--- config.mk ---
export PLATFORM = asap7
export DESIGN_NAME = dice_display_scheduler
export DESIGN_NICKNAME = d
export VERILOG_FILES = /design/src/rtl/dice_display_scheduler.sv
export SDC_FILE = /design/constraint.sdc
export NUM_CORES = 1
export LEC_CHECK = 0
export BUFFER_PORTS_ARGS = -buffer_cell BUFx2_ASAP7_75t_R
export CAP_MARGIN = 10
export CORE_ASPECT_RATIO = 0.9
export CORE_MARGIN = 2
export CORE_UTILIZATION = 30
export CORNER = BC
export DETAILED_ROUTE_END_ITERATION = 8
export PLACE_DENSITY = 0.48
export SLEW_MARGIN = 20
export SYNTH_ARGS = -nofsm -noshare
export SYNTH_HDL_FRONTEND = slang
export SYNTH_SLANG_ARGS = --single-unit
--- constraint.sdc ---
# times in ps, capacitances in fF
create_clock -name clk -period 520 [get_ports clk]
set_clock_uncertainty 10 [all_clocks]
set_input_delay 78 -clock clk [delete_from_list [all_inputs] [get_ports clk]]
set_output_delay 78 -clock clk [all_outputs]
set_load 5 [all_outputs]
--- src/rtl/dice_display_scheduler.sv ---
// dice_display_scheduler
// Time-multiplexes the shared segment bus of the two-digit dice display.
// Each frame runs BLANK_A -> SHOW_1 -> BLANK_B -> SHOW_10. All display inputs
// are captured once per frame, on the first BLANK_A cycle, so a frame never
// tears. Every output is registered from the next-state/next-snapshot view,
// so pins change on the edge that enters a state and hold for the whole state.
module dice_display_scheduler #(
  parameter int SLOT_CYCLES  = 2000,
  parameter int BLANK_CYCLES = 50
) (
  input  logic       clk,
  input  logic       rst,
  input  logic [3:0] digit1,
  input  logic [3:0] digit10,
  input  logic       lz_blank,
  input  logic       ovr_en,
  input  logic [7:0] ovr_seg1,
  input  logic [7:0] ovr_seg10,
  input  logic       seg_pol,
  input  logic       com_pol,
  output logic [7:0] seg,
  output logic       com1,
  output logic       com10,
  output logic [1:0] com_oe,
  output logic       frame_tick
);

  localparam int MAX_CYCLES = (SLOT_CYCLES > BLANK_CYCLES) ? SLOT_CYCLES : BLANK_CYCLES;
  localparam int CNT_W      = (MAX_CYCLES > 1) ? $clog2(MAX_CYCLES) : 1;

  localparam logic [CNT_W-1:0] SLOT_LAST  = CNT_W'(SLOT_CYCLES - 1);
  localparam logic [CNT_W-1:0] BLANK_LAST = CNT_W'(BLANK_CYCLES - 1);
  localparam logic [CNT_W-1:0] CNT_ZERO   = {CNT_W{1'b0}};
  localparam logic [CNT_W-1:0] CNT_ONE    = CNT_W'(1);

  typedef enum logic [1:0] {
    BLANK_A = 2'd0,
    SHOW_1  = 2'd1,
    BLANK_B = 2'd2,
    SHOW_10 = 2'd3
  } state_t;

  // Seven-segment decode (bit0 = a ... bit6 = g); dp never lit, 10-15 blank.
  function automatic logic [7:0] decode_digit(input logic [3:0] d);
    logic [7:0] pat;
    case (d)
      4'd0:    pat = 8'h3F;
      4'd1:    pat = 8'h06;
      4'd2:    pat = 8'h5B;
      4'd3:    pat = 8'h4F;
      4'd4:    pat = 8'h66;
      4'd5:    pat = 8'h6D;
      4'd6:    pat = 8'h7D;
      4'd7:    pat = 8'h07;
      4'd8:    pat = 8'h7F;
      4'd9:    pat = 8'h6F;
      default: pat = 8'h00;
    endcase
    return pat;
  endfunction

  // Sequencer state
  state_t           state_r;
  state_t           state_s;
  logic [CNT_W-1:0] cnt_r;
  logic [CNT_W-1:0] cnt_s;
  logic             run_r;
  logic             snap_take_s;

  // Frame snapshot registers
  logic [3:0] snap_digit1_r;
  logic [3:0] snap_digit10_r;
  logic       snap_lz_blank_r;
  logic       snap_ovr_en_r;
  logic [7:0] snap_ovr_seg1_r;
  logic [7:0] snap_ovr_seg10_r;
  logic       snap_seg_pol_r;
  logic       snap_com_pol_r;

  // Snapshot as seen by the cycle being entered
  logic [3:0] eff_digit1_s;
  logic [3:0] eff_digit10_s;
  logic       eff_lz_blank_s;
  logic       eff_ovr_en_s;
  logic [7:0] eff_ovr_seg1_s;
  logic [7:0] eff_ovr_seg10_s;
  logic       eff_seg_pol_s;
  logic       eff_com_pol_s;

  // Lit patterns and pin values for the next cycle
  logic [7:0] lit1_s;
  logic [7:0] lit10_s;
  logic [7:0] lit_s;
  logic       act1_s;
  logic       act10_s;
  logic [7:0] seg_s;
  logic       com1_s;
  logic       com10_s;

  // Next-state logic: a fresh BLANK_A after reset, then fixed-length states in a ring.
  always_comb begin
    state_s = state_r;
    cnt_s   = cnt_r;
    if (!run_r) begin
      state_s = BLANK_A;
      cnt_s   = CNT_ZERO;
    end else begin
      case (state_r)
        BLANK_A: begin
          if (cnt_r == BLANK_LAST) begin
            state_s = SHOW_1;
            cnt_s   = CNT_ZERO;
          end else begin
            state_s = BLANK_A;
            cnt_s   = cnt_r + CNT_ONE;
          end
        end
        SHOW_1: begin
          if (cnt_r == SLOT_LAST) begin
            state_s = BLANK_B;
            cnt_s   = CNT_ZERO;
          end else begin
            state_s = SHOW_1;
            cnt_s   = cnt_r + CNT_ONE;
          end
        end
        BLANK_B: begin
          if (cnt_r == BLANK_LAST) begin
            state_s = SHOW_10;
            cnt_s   = CNT_ZERO;
          end else begin
            state_s = BLANK_B;
            cnt_s   = cnt_r + CNT_ONE;
          end
        end
        SHOW_10: begin
          if (cnt_r == SLOT_LAST) begin
            state_s = BLANK_A;
            cnt_s   = CNT_ZERO;
          end else begin
            state_s = SHOW_10;
            cnt_s   = cnt_r + CNT_ONE;
          end
        end
        default: begin
          state_s = BLANK_A;
          cnt_s   = CNT_ZERO;
        end
      endcase
    end
  end

  // The snapshot is taken on the edge that enters the first BLANK_A cycle.
  always_comb begin
    snap_take_s = 1'b0;
    if ((state_s == BLANK_A) && (cnt_s == CNT_ZERO)) begin
      snap_take_s = 1'b1;
    end else begin
      snap_take_s = 1'b0;
    end
  end

  // State register; reset parks the sequencer until the first released edge.
  always_ff @(posedge clk) begin
    if (rst) begin
      state_r <= BLANK_A;
      cnt_r   <= CNT_ZERO;
      run_r   <= 1'b0;
    end else begin
      state_r <= state_s;
      cnt_r   <= cnt_s;
      run_r   <= 1'b1;
    end
  end

  // Capture all display inputs once per frame.
  always_ff @(posedge clk) begin
    if (rst) begin
      snap_digit1_r    <= 4'd0;
      snap_digit10_r   <= 4'd0;
      snap_lz_blank_r  <= 1'b0;
      snap_ovr_en_r    <= 1'b0;
      snap_ovr_seg1_r  <= 8'h00;
      snap_ovr_seg10_r <= 8'h00;
      snap_seg_pol_r   <= 1'b0;
      snap_com_pol_r   <= 1'b0;
    end else if (snap_take_s) begin
      snap_digit1_r    <= digit1;
      snap_digit10_r   <= digit10;
      snap_lz_blank_r  <= lz_blank;
      snap_ovr_en_r    <= ovr_en;
      snap_ovr_seg1_r  <= ovr_seg1;
      snap_ovr_seg10_r <= ovr_seg10;
      snap_seg_pol_r   <= seg_pol;
      snap_com_pol_r   <= com_pol;
    end else begin
      snap_digit1_r    <= snap_digit1_r;
      snap_digit10_r   <= snap_digit10_r;
      snap_lz_blank_r  <= snap_lz_blank_r;
      snap_ovr_en_r    <= snap_ovr_en_r;
      snap_ovr_seg1_r  <= snap_ovr_seg1_r;
      snap_ovr_seg10_r <= snap_ovr_seg10_r;
      snap_seg_pol_r   <= snap_seg_pol_r;
      snap_com_pol_r   <= snap_com_pol_r;
    end
  end

  // On the snapshot edge the outputs must already reflect the new inputs.
  always_comb begin
    eff_digit1_s    = snap_digit1_r;
    eff_digit10_s   = snap_digit10_r;
    eff_lz_blank_s  = snap_lz_blank_r;
    eff_ovr_en_s    = snap_ovr_en_r;
    eff_ovr_seg1_s  = snap_ovr_seg1_r;
    eff_ovr_seg10_s = snap_ovr_seg10_r;
    eff_seg_pol_s   = snap_seg_pol_r;
    eff_com_pol_s   = snap_com_pol_r;
    if (snap_take_s) begin
      eff_digit1_s    = digit1;
      eff_digit10_s   = digit10;
      eff_lz_blank_s  = lz_blank;
      eff_ovr_en_s    = ovr_en;
      eff_ovr_seg1_s  = ovr_seg1;
      eff_ovr_seg10_s = ovr_seg10;
      eff_seg_pol_s   = seg_pol;
      eff_com_pol_s   = com_pol;
    end else begin
      eff_digit1_s    = snap_digit1_r;
      eff_digit10_s   = snap_digit10_r;
    end
  end

  // Per-slot lit patterns: override verbatim, else decode with leading-zero blanking.
  always_comb begin
    lit1_s  = 8'h00;
    lit10_s = 8'h00;
    if (eff_ovr_en_s) begin
      lit1_s  = eff_ovr_seg1_s;
      lit10_s = eff_ovr_seg10_s;
    end else if (eff_lz_blank_s && (eff_digit10_s == 4'd0)) begin
      lit1_s  = decode_digit(eff_digit1_s);
      lit10_s = 8'h00;
    end else begin
      lit1_s  = decode_digit(eff_digit1_s);
      lit10_s = decode_digit(eff_digit10_s);
    end
  end

  // Choose what the entered state shows; only one common can ever be active.
  always_comb begin
    lit_s   = 8'h00;
    act1_s  = 1'b0;
    act10_s = 1'b0;
    case (state_s)
      SHOW_1: begin
        lit_s  = lit1_s;
        act1_s = 1'b1;
      end
      SHOW_10: begin
        lit_s   = lit10_s;
        act10_s = 1'b1;
      end
      BLANK_A, BLANK_B: begin
        lit_s = 8'h00;
      end
      default: begin
        lit_s = 8'h00;
      end
    endcase
  end

  // Apply the board's segment and common polarities.
  always_comb begin
    seg_s   = 8'h00;
    com1_s  = 1'b0;
    com10_s = 1'b0;
    if (eff_seg_pol_s) begin
      seg_s = lit_s;
    end else begin
      seg_s = ~lit_s;
    end
    if (act1_s) begin
      com1_s = eff_com_pol_s;
    end else begin
      com1_s = ~eff_com_pol_s;
    end
    if (act10_s) begin
      com10_s = eff_com_pol_s;
    end else begin
      com10_s = ~eff_com_pol_s;
    end
  end

  // Output registers; reset forces every pin low and releases the commons.
  always_ff @(posedge clk) begin
    if (rst) begin
      seg        <= 8'h00;
      com1       <= 1'b0;
      com10      <= 1'b0;
      com_oe     <= 2'b00;
      frame_tick <= 1'b0;
    end else begin
      seg        <= seg_s;
      com1       <= com1_s;
      com10      <= com10_s;
      com_oe     <= 2'b11;
      frame_tick <= snap_take_s;
    end
  end

endmodule

==> results of run 1 <==
[final cells by class]
type / count / area share [%]
tap: 90 / 4.68
timing repair buffer: 47 / 6.24
multi-input combinational: 304 / 56.2
sequential: 53 / 27.6
clock buffer: 8 / 1.95
inverter: 43 / 3.38
[cells by family (layout without fill, tap and decap cells)]
logic type / count (synthesis) / count (layout) / share of synthesized area, %
xor+xnor: 8 / 8 / 2.48
compound gates: 118 / 118 / 26.5
flops: 53 / 53 / 29.8
simple gates: 178 / 178 / 31.9
buf+inv: 71 / 98 / 9.32
[path summary, 6_finish.rpt]
path	start	endpoint	slack, ps	cells past startpoint
setup / recovery	cnt_r[0]	seg[5]	96	13
hold / removal	snap_ovr_seg1_r[3]	snap_ovr_seg1_r[3]	33	1
setup reg to reg	cnt_r[0]	seg[5]	96	13
hold reg to reg	snap_ovr_seg1_r[3]	snap_ovr_seg1_r[3]	33	1
[layer usage]
layer	GRT usage [%]	wire [um]	vias up
M4	1.89	99	25
M2	11.8	528	2066
M3	8.46	499	176
M7	0	0	-
M1	-	-	1554
M6	0	0	0
M5	1.26	33	0
[worst max-delay path, delay by kind of cell (launching register included)]
family | cells | cell delay, ps
flip-flops | 1 | 57
XOR/XNOR | 2 | 49
AND/OR/NAND/NOR | 6 | 157
buffers and inverters | 2 | 64
AO/OA/AOI/OAI | 3 | 67
[metrics by stage]
stage | instances | utilization, % | cell area (um2) | power (uW) | setup slack (ps)
after floorplan | 428 | - | 51.8 | 273 | 138
after global placement | 537 | 32.9 | 55.0 | 287 | 102
after detailed placement | 537 | 32.9 | 55.0 | 286 | 97.3
after CTS | 545 | 33.5 | 56.1 | 388 | 98.9
after global routing | 545 | 33.5 | 56.1 | 398 | 85.1
final | 545 | 33.5 | 56.1 | 386 | 95.9
[registers in the layout, summed over array words and instances, names as in the netlist, 2 cells and up]
| name | cells |
|---|---|
| snap_ovr_seg1_r | 8 |
| seg | 8 |
| cnt_r | 11 |
| state_r | 2 |
| snap_digit10_r | 4 |
| snap_ovr_seg10_r | 8 |
| snap_digit1_r | 4 |
[report_power, final]
part / total (uW) / internal (uW) / switching, uW
Clock: 106 / 53.6 / 51.9
Combinational: 110 / 51.1 / 58.9
Sequential: 170 / 165 / 5.02
[cells in the mapped netlist, types with 2 or more instances]
cell / number / area (um2)
AO221x1: 5 / 0.729
BUFx4f: 2 / 0.233
BUFx3: 4 / 0.350
NAND2x1: 28 / 2.45
NOR2x1: 25 / 2.19
AND4x2: 2 / 0.233
XOR2x2: 4 / 0.642
AOI21x1: 7 / 0.816
OR2x2: 7 / 0.612
AO21x1: 42 / 3.67
BUFx2: 13 / 0.948
AND4x1: 13 / 1.33
OR4x1: 4 / 0.408
OA21x2: 15 / 1.53
INVx1: 42 / 1.84
BUFx6f: 7 / 1.02
AOI211x1: 5 / 0.875
DFFHQNx1: 53 / 15.5
AOI22x1: 2 / 0.292
NOR3x1: 2 / 0.321
OAI21x1: 6 / 0.700
OR5x1: 5 / 0.583
OR3x1: 15 / 1.31
AND2x4: 2 / 0.292
AO211x2: 5 / 1.17
AND3x1: 32 / 2.80
OA211x2: 22 / 2.57
AND2x2: 35 / 3.06
OR3x2: 2 / 0.204
XNOR2x2: 4 / 0.642
OR4x2: 3 / 0.350
==> results.txt, run 1 <==
----------------------------------------------------
[Critical path]
  Crit Path Max Fanout ... 38
  Sequence of cells on the critical path ... OR4x2 > OR5x1 > XOR2x2 > AND2x2 > NOR3x1 > BUFx3 > NAND2x1 > BUFx3 > AO21x1 > AO211x2 > OA211x2 > XNOR2x2 > AND2x2
  Start-to-end type of the worst setup path ... reg -> reg
  Element type at the critical path end ... register
  Slowest stage cell on the critical path ... DFFHQNx1
  Type of origin of the critical path ... register
  WP data arrival ... 453 ps
  Required time at the endpoint of the critical path ... 549 ps
  CP max stage delay ... 57 ps

[Clocking]
  Clock buffer count from CTS ... 5
  H-Tree Depth ... 2
  Post_cts resized ... 0
  Maximum buffer depth of the clock tree ... 2
  Setup repair bufs after CTS ... 0
  Clock tree from TritonCTS ... done
  Buffer type at the clock tree root ... BUFx4
  Clock latency of the later-clocked register in the worst-skew pair ... 46 ps
  Total of hold buffers inserted after clock tree synthesis ... 0
  Clock-pin slew on the worst setup and hold paths ... 23 ps
  Sinks on Clock Net ... 53

[Cells and area]
  Commonest cells after routing, fill and taps aside ... DFFHQNx1, BUFx2, INVx1, AO21x1, AND2x2
  Number of nets at the end of the flow ... 484
  Area growth, synth to finish ... 8.28%
  Fill cells ... 826
  Number of inserted diodes ... 0
  Area of the multi-input gates ... 31.5 um2
  Fraction of final layout cells with drive strength greater than 1 ... 36.0%
  Most common cell after layout, fill and taps aside ... DFFHQNx1
  Area used by sequential logic in the layout ... between 15 and 20 um2

[Place]
  Number of buffer cells added on primary ports ... 42
  Final RePlAce weighted congestion ... between 0.5 and 0.6
  Detailed placer's ending HPWL ... a little under 900 um

[STA]
  Final setup vio count ... 0
  Unrepaired setup endpoints after global routing ... false
  Post-route clock period utilization ... 81.6%
  Final count of hold timing violations ... 0
  Final Hold Slack ... roughly 33 ps
  Actual slew at the worst max-slew pin ... 79.6 ps
  Final number of max-transition violations ... 0
  Highest achievable clock rate ... around 2400 MHz
  Minimum period implied by the final worst setup slack ... 424 ps
  Final-layout setup total negative slack ... 0 ps
  Slew margin rel. ... 75.1%

[Global route]
  Remaining global-route overflow ... 0
  Total routing usage reported by global routing ... between 4 and 5%
  Largest net degree at the start of global routing ... 39
  Global-route wire length before repair ... 1810 um
  Number of global-route vias before repair ... ~3400

[Floorplanning]
  Total I/O pin count ... 43
  Starting density of the core ... 31.0%
  Core Box Area ... approximately 170 um2
  Vert. Die Dim ... between 15 and 20 um
  Placement Rows ... 45
  Width of the die ... 17.8 um
  Die outline area ... 294 um2

[Worst hold path]
  Hold crit path type ... reg -> reg

[Synthesis]
  Synth Flop Type ... DFFHQNx1
  Share of synthesized flip-flops with an asynchronous set or reset ... 0%
  Avg Synthesized Cell Area ... between 0.1 and 0.15 um2
  Net Count, Synth ... about 460
  Number of warning messages in the yosys log ... 1
  Number of distinct library cells after synthesis ... 46
  Proportion of synthesized chip area in sequential cells ... ~30%
  #FFs+latches synth ... 53
  Gate Count Post-Synth ... 428
  Post-synth design cell area ... 51.8 um2

[Drt]
  Via count normalized by instance count ... 7.01
  Count of routing violations after the opening detailed-route iteration ... 102
  DRT Pass-1 Iters ... 4
  Wirelength, routed ... 1160 um
  DRC ... 0
  Detail Route Antenna Nets ... 0
  Via total after detailed routing ... 3821
  Wire length per cell ... 2.13 um

[Flow run]
  Max-cap check violation count ... 0

[Power and ir drop]
  Pwr dens ... 6880 mW/mm2
  IR Drop Worst-Case VDD ... about 1.7 mV
  Leakage power figure ... about 0.036 uW

[Outcome]
  Result of the run ... finished clean

----------------------------------------------------
(Power assumes the default switching activity.)
==> inputs of run 2 (changes only) <==
--- a/config.mk
+++ b/config.mk
@@ -5,6 +5,7 @@
 export SDC_FILE = /design/constraint.sdc
 export NUM_CORES = 1
 export LEC_CHECK = 0
+export ABC_AREA = 1
 export BUFFER_PORTS_ARGS = -buffer_cell BUFx2_ASAP7_75t_R
 export CAP_MARGIN = 10
 export CORE_ASPECT_RATIO = 0.9
==> constraint.sdc (replaced) <==
# times in ps, capacitances in fF
create_clock -name clk -period 445 [get_ports clk]
set_clock_uncertainty 10 [all_clocks]
set_input_delay 66.75 -clock clk [delete_from_list [all_inputs] [get_ports clk]]
set_output_delay 66.75 -clock clk [all_outputs]
set_load 5 [all_outputs]
==> results.txt, run 2 <==
----------------------------------------------------
[Outcome]
  Result of the run ... finished clean

[Clocking]
  Clock tree from TritonCTS ... done
  H-Tree Depth ... 2 (unchanged)
  Buffer type at the clock tree root ... BUFx4
  Clock latency of the later-clocked register in the worst-skew pair ... 46 ps (about the same)
  Clock-pin slew on the worst setup and hold paths ... 23 ps (about the same)
  Clock buffer count from CTS ... 5 (unchanged)
  Sinks on Clock Net ... 53 (unchanged)
  Total of hold buffers inserted after clock tree synthesis ... 0 (unchanged)
  Maximum buffer depth of the clock tree ... 2 (unchanged)
  Post_cts resized ... 0 (unchanged)
  Setup repair bufs after CTS ... 0 (unchanged)

[STA]
  Setup slack of the critical path after layout ... 38.0 ps (-57.9 ps)
  Highest achievable clock rate ... 2460 MHz (+4.2%)
  Minimum period implied by the final worst setup slack ... 407 ps (-17.1 ps)
  Post-route clock period utilization ... 91.5% (+9.9 points)
  Final number of max-transition violations ... 0 (unchanged)
  Slew margin rel. ... 63.3% (-12 points)
  Final setup vio count ... 0 (unchanged)
  Final count of hold timing violations ... 0 (unchanged)
  Actual slew at the worst max-slew pin ... 117 ps (+37.8 ps)
  Final-layout setup total negative slack ... 0 ps (unchanged)
  Unrepaired setup endpoints after global routing ... false

[Cells and area]
  Most flop-heavy register ... cnt_r
  Number of nets at the end of the flow ... 500 (+3.3%)
  Layout Cell Area excl Fill ... 57.8 um2 (+3.0%)
  Flip-flop count of the largest register, all copies and words added ... 11 (unchanged)
  Post-Route Utilization ... 34.7% (+1.1 points)
  Commonest cells after routing, fill and taps aside ... NOR2x1, DFFHQNx1, INVx1
  Number of inserted diodes ... 0 (unchanged)
  Area growth, synth to finish ... 12.3%
  Fraction of final layout cells with drive strength greater than 1 ... 25.5% (-11 points)
  Most common cell after layout, fill and taps aside ... NOR2x1

[Synthesis]
  Number of distinct library cells after synthesis ... 25 (-46%)
  Leading cell type by number of instances after synthesis ... NOR2x1
  Net Count, Synth ... 458 (unchanged)
  Avg Synthesized Cell Area ... 0.120 um2 (-0.68%)
  Share of synthesized flip-flops with an asynchronous set or reset ... 0% (unchanged)
  Post-synth top area share ... 30.0% (+0.20 points)
  Synth Flop Type ... DFFHQNx1
  Number of warning messages in the yosys log ... 1 (unchanged)
  Top cells by area, synth ... DFFHQNx1, NOR2x1, OAI21x1, NAND2x1, AOI21x1
  #FFs+latches synth ... 53 (unchanged)
  Gate Count Post-Synth ... 428 (unchanged)
  Adder-cell area share of the yosys netlist ... 0% (unchanged)
  Proportion of synthesized chip area in sequential cells ... 30.0% (+0.20 points)
  Compound-Gate Fraction of Synth Area ... 22.3% (-4.2 points)
  Main combinational cell family by area after synthesis ... simple AND/OR/NAND/NOR gates
  Commonest cells in the synthesized netlist ... NOR2x1, DFFHQNx1, INVx1
  Xor/xnor share of the synthesized area ... 2.18% (-0.29 points)
  Most area-hungry cell type in the Yosys netlist ... DFFHQNx1
  Post-synth design cell area ... 51.4 um2 (-0.68%)
  Fraction of the mapped netlist area in simple logic gates ... 38.5% (+6.6 points)

[Place]
  Detailed placer's ending HPWL ... 809 um (-8.7%)
  Final RePlAce weighted congestion ... 0.542 (-7.4%)
  Number of buffer cells added on primary ports ... 42 (unchanged)
  Placed cell areas ... 56.7 um2 (+3.0%)
  Worst slack at placement ... 36.3 ps (-61.0 ps)

[Critical path]
  Sequence of cells on the critical path ... NOR2x2 > NAND2x1 > NOR2x1 > AOI21x1 > NAND2x2 > AOI21x1 > NOR3x2 > NAND2x2 > OAI21x1 > NOR2x1 > NOR2x1 > NOR2x2 > AOI21x1 > OAI21x1 > NOR2x1 > NOR2x1
  CP max stage delay ... 58 ps (about the same)
  Start-to-end type of the worst setup path ... reg -> reg
  Most prevalent standard cell on the critical path ... NOR2x1
  Element type at the critical path end ... register
  WP data arrival ... 434 ps (-19 ps)
  Slowest stage cell on the critical path ... DFFHQNx1
  Crit Path Max Fanout ... 10 (-74%)
  Required time at the endpoint of the critical path ... 472 ps (-77 ps)
  Type of origin of the critical path ... register

[Drt]
  DRT Pass-1 Iters ... 2 (-2)
  Detail Route M3 WL ... 426 um (-15%)
  Routed length on M2 ... 463 um (-12%)
  Detail Route Antenna Nets ... 0 (unchanged)
  Wirelength, routed ... 1000 um (-14%)
  Via count normalized by instance count ... 6.04 (-14%)
  Count of routing violations after the opening detailed-route iteration ... 24 (-76%)
  DRC ... 0 (unchanged)
  Wire length on M4 ... 75 um (-24%)
  Via total after detailed routing ... 3387 (-11%)
  Wire length per cell ... 1.78 um (-16%)

[Global route]
  Most congested layer reported by global routing ... M2
  Global routing usage on M3 ... 7.52% (-0.94 points)
  M4 track utilization from global routing ... 1.81% (-0.072 points)
  Largest net degree at the start of global routing ... 25 (-36%)
  Total routing usage reported by global routing ... 4.28% (-0.51 points)
  Number of global-route vias before repair ... 3171 (-6.3%)
  Routing usage on M2 ... 10.3% (-1.5 points)
  Remaining global-route overflow ... 0 (unchanged)
  Global-route wire length before repair ... 1610 um (-11%)

[Floorplanning]
  Placement Rows ... 45 (unchanged)
  Total I/O pin count ... 43 (unchanged)
  Vert. Die Dim ... 16.4 um (-0.26%)
  Die outline area ... 292 um2 (-0.52%)
  Width of the die ... 17.8 um (-0.26%)
  Starting density of the core ... 30.9% (-0.088 points)
  Core Box Area ... 167 um2 (-0.39%)

[Power and ir drop]
  IR Drop Worst-Case VDD ... 1.81 mV (+8.1%)
  Total Power ... 463 uW (+20%)
  Pwr dens ... 8020 mW/mm2 (+17%)
  Leakage power figure ... 0.0336 uW (-5.5%)

[Flow run]
  Max-cap check violation count ... 0 (unchanged)

[Worst hold path]
  Hold crit path type ... reg -> reg

----------------------------------------------------
==> run 2: cell count changes after synthesis, sizes merged, moves of 15 or more <==
cell   delta
NOR2     +69
OAI21    +32
AND3     -27
OA211    -22
AO21     -18
OR3      -18
AND2     -17
AOI21    +17
NAND2    +17
NAND3    +16
AND4     -15
==> run 2: worst max-delay path: cells and delay by family (launching register included) <==
kind / cells / cell delay, ps
AND/OR/NAND/NOR: 11 / 228
AO/OA/AOI/OAI: 5 / 95
flip-flops: 1 / 58
==> run 2: final timing paths <==
kind                       start                   to  slack [ps]  cells after the start
max                     cnt_r[7]               seg[1]          38                     16
min          snap_ovr_seg10_r[4]  snap_ovr_seg10_r[4]          35                      2
max reg2reg             cnt_r[7]               seg[1]          38                     16
min reg2reg  snap_ovr_seg10_r[4]  snap_ovr_seg10_r[4]          35                      2
==> run 2: per-layer routing <==
metal,vias up,part of all wire (%)
M1,1434,-
M2,1829,46
M3,101,43
M4,23,7.5
M5,0,3.3
M6,0,0
M7,-,0
==> run 2: per-stage QoR <==
step | hold WS, ps | std cells
2_1_floorplan | 33.8 | 428
3_3_place_gp | 35.1 | 553
3_5_place_dp | 35.4 | 553
4_1_cts | 34.1 | 561
5_1_grt | 35.1 | 561
6_report | 35.4 | 561
==> run 2: area by class of cell <==
type,instances,area (um2)
clock buffers,8,1.09
inverters,56,2.52
well taps,90,2.62
flip-flops and latches,53,15.5
repair buffers,49,3.67
fillers,833,109
multi-input cells,305,32.4
==> run 2: cell families after synthesis <==
group           Yosys count
simple gates            192
compound gates          106
buf+inv                  70
flops                    53
xor+xnor                  7
==> run 2: power breakdown <==
| part | internal, uW | switching (uW) |
|---|---|---|
| Sequential | 193 | 5.47 |
| Clock | 62.7 | 60.0 |
| Combinational | 51.0 | 90.7 |
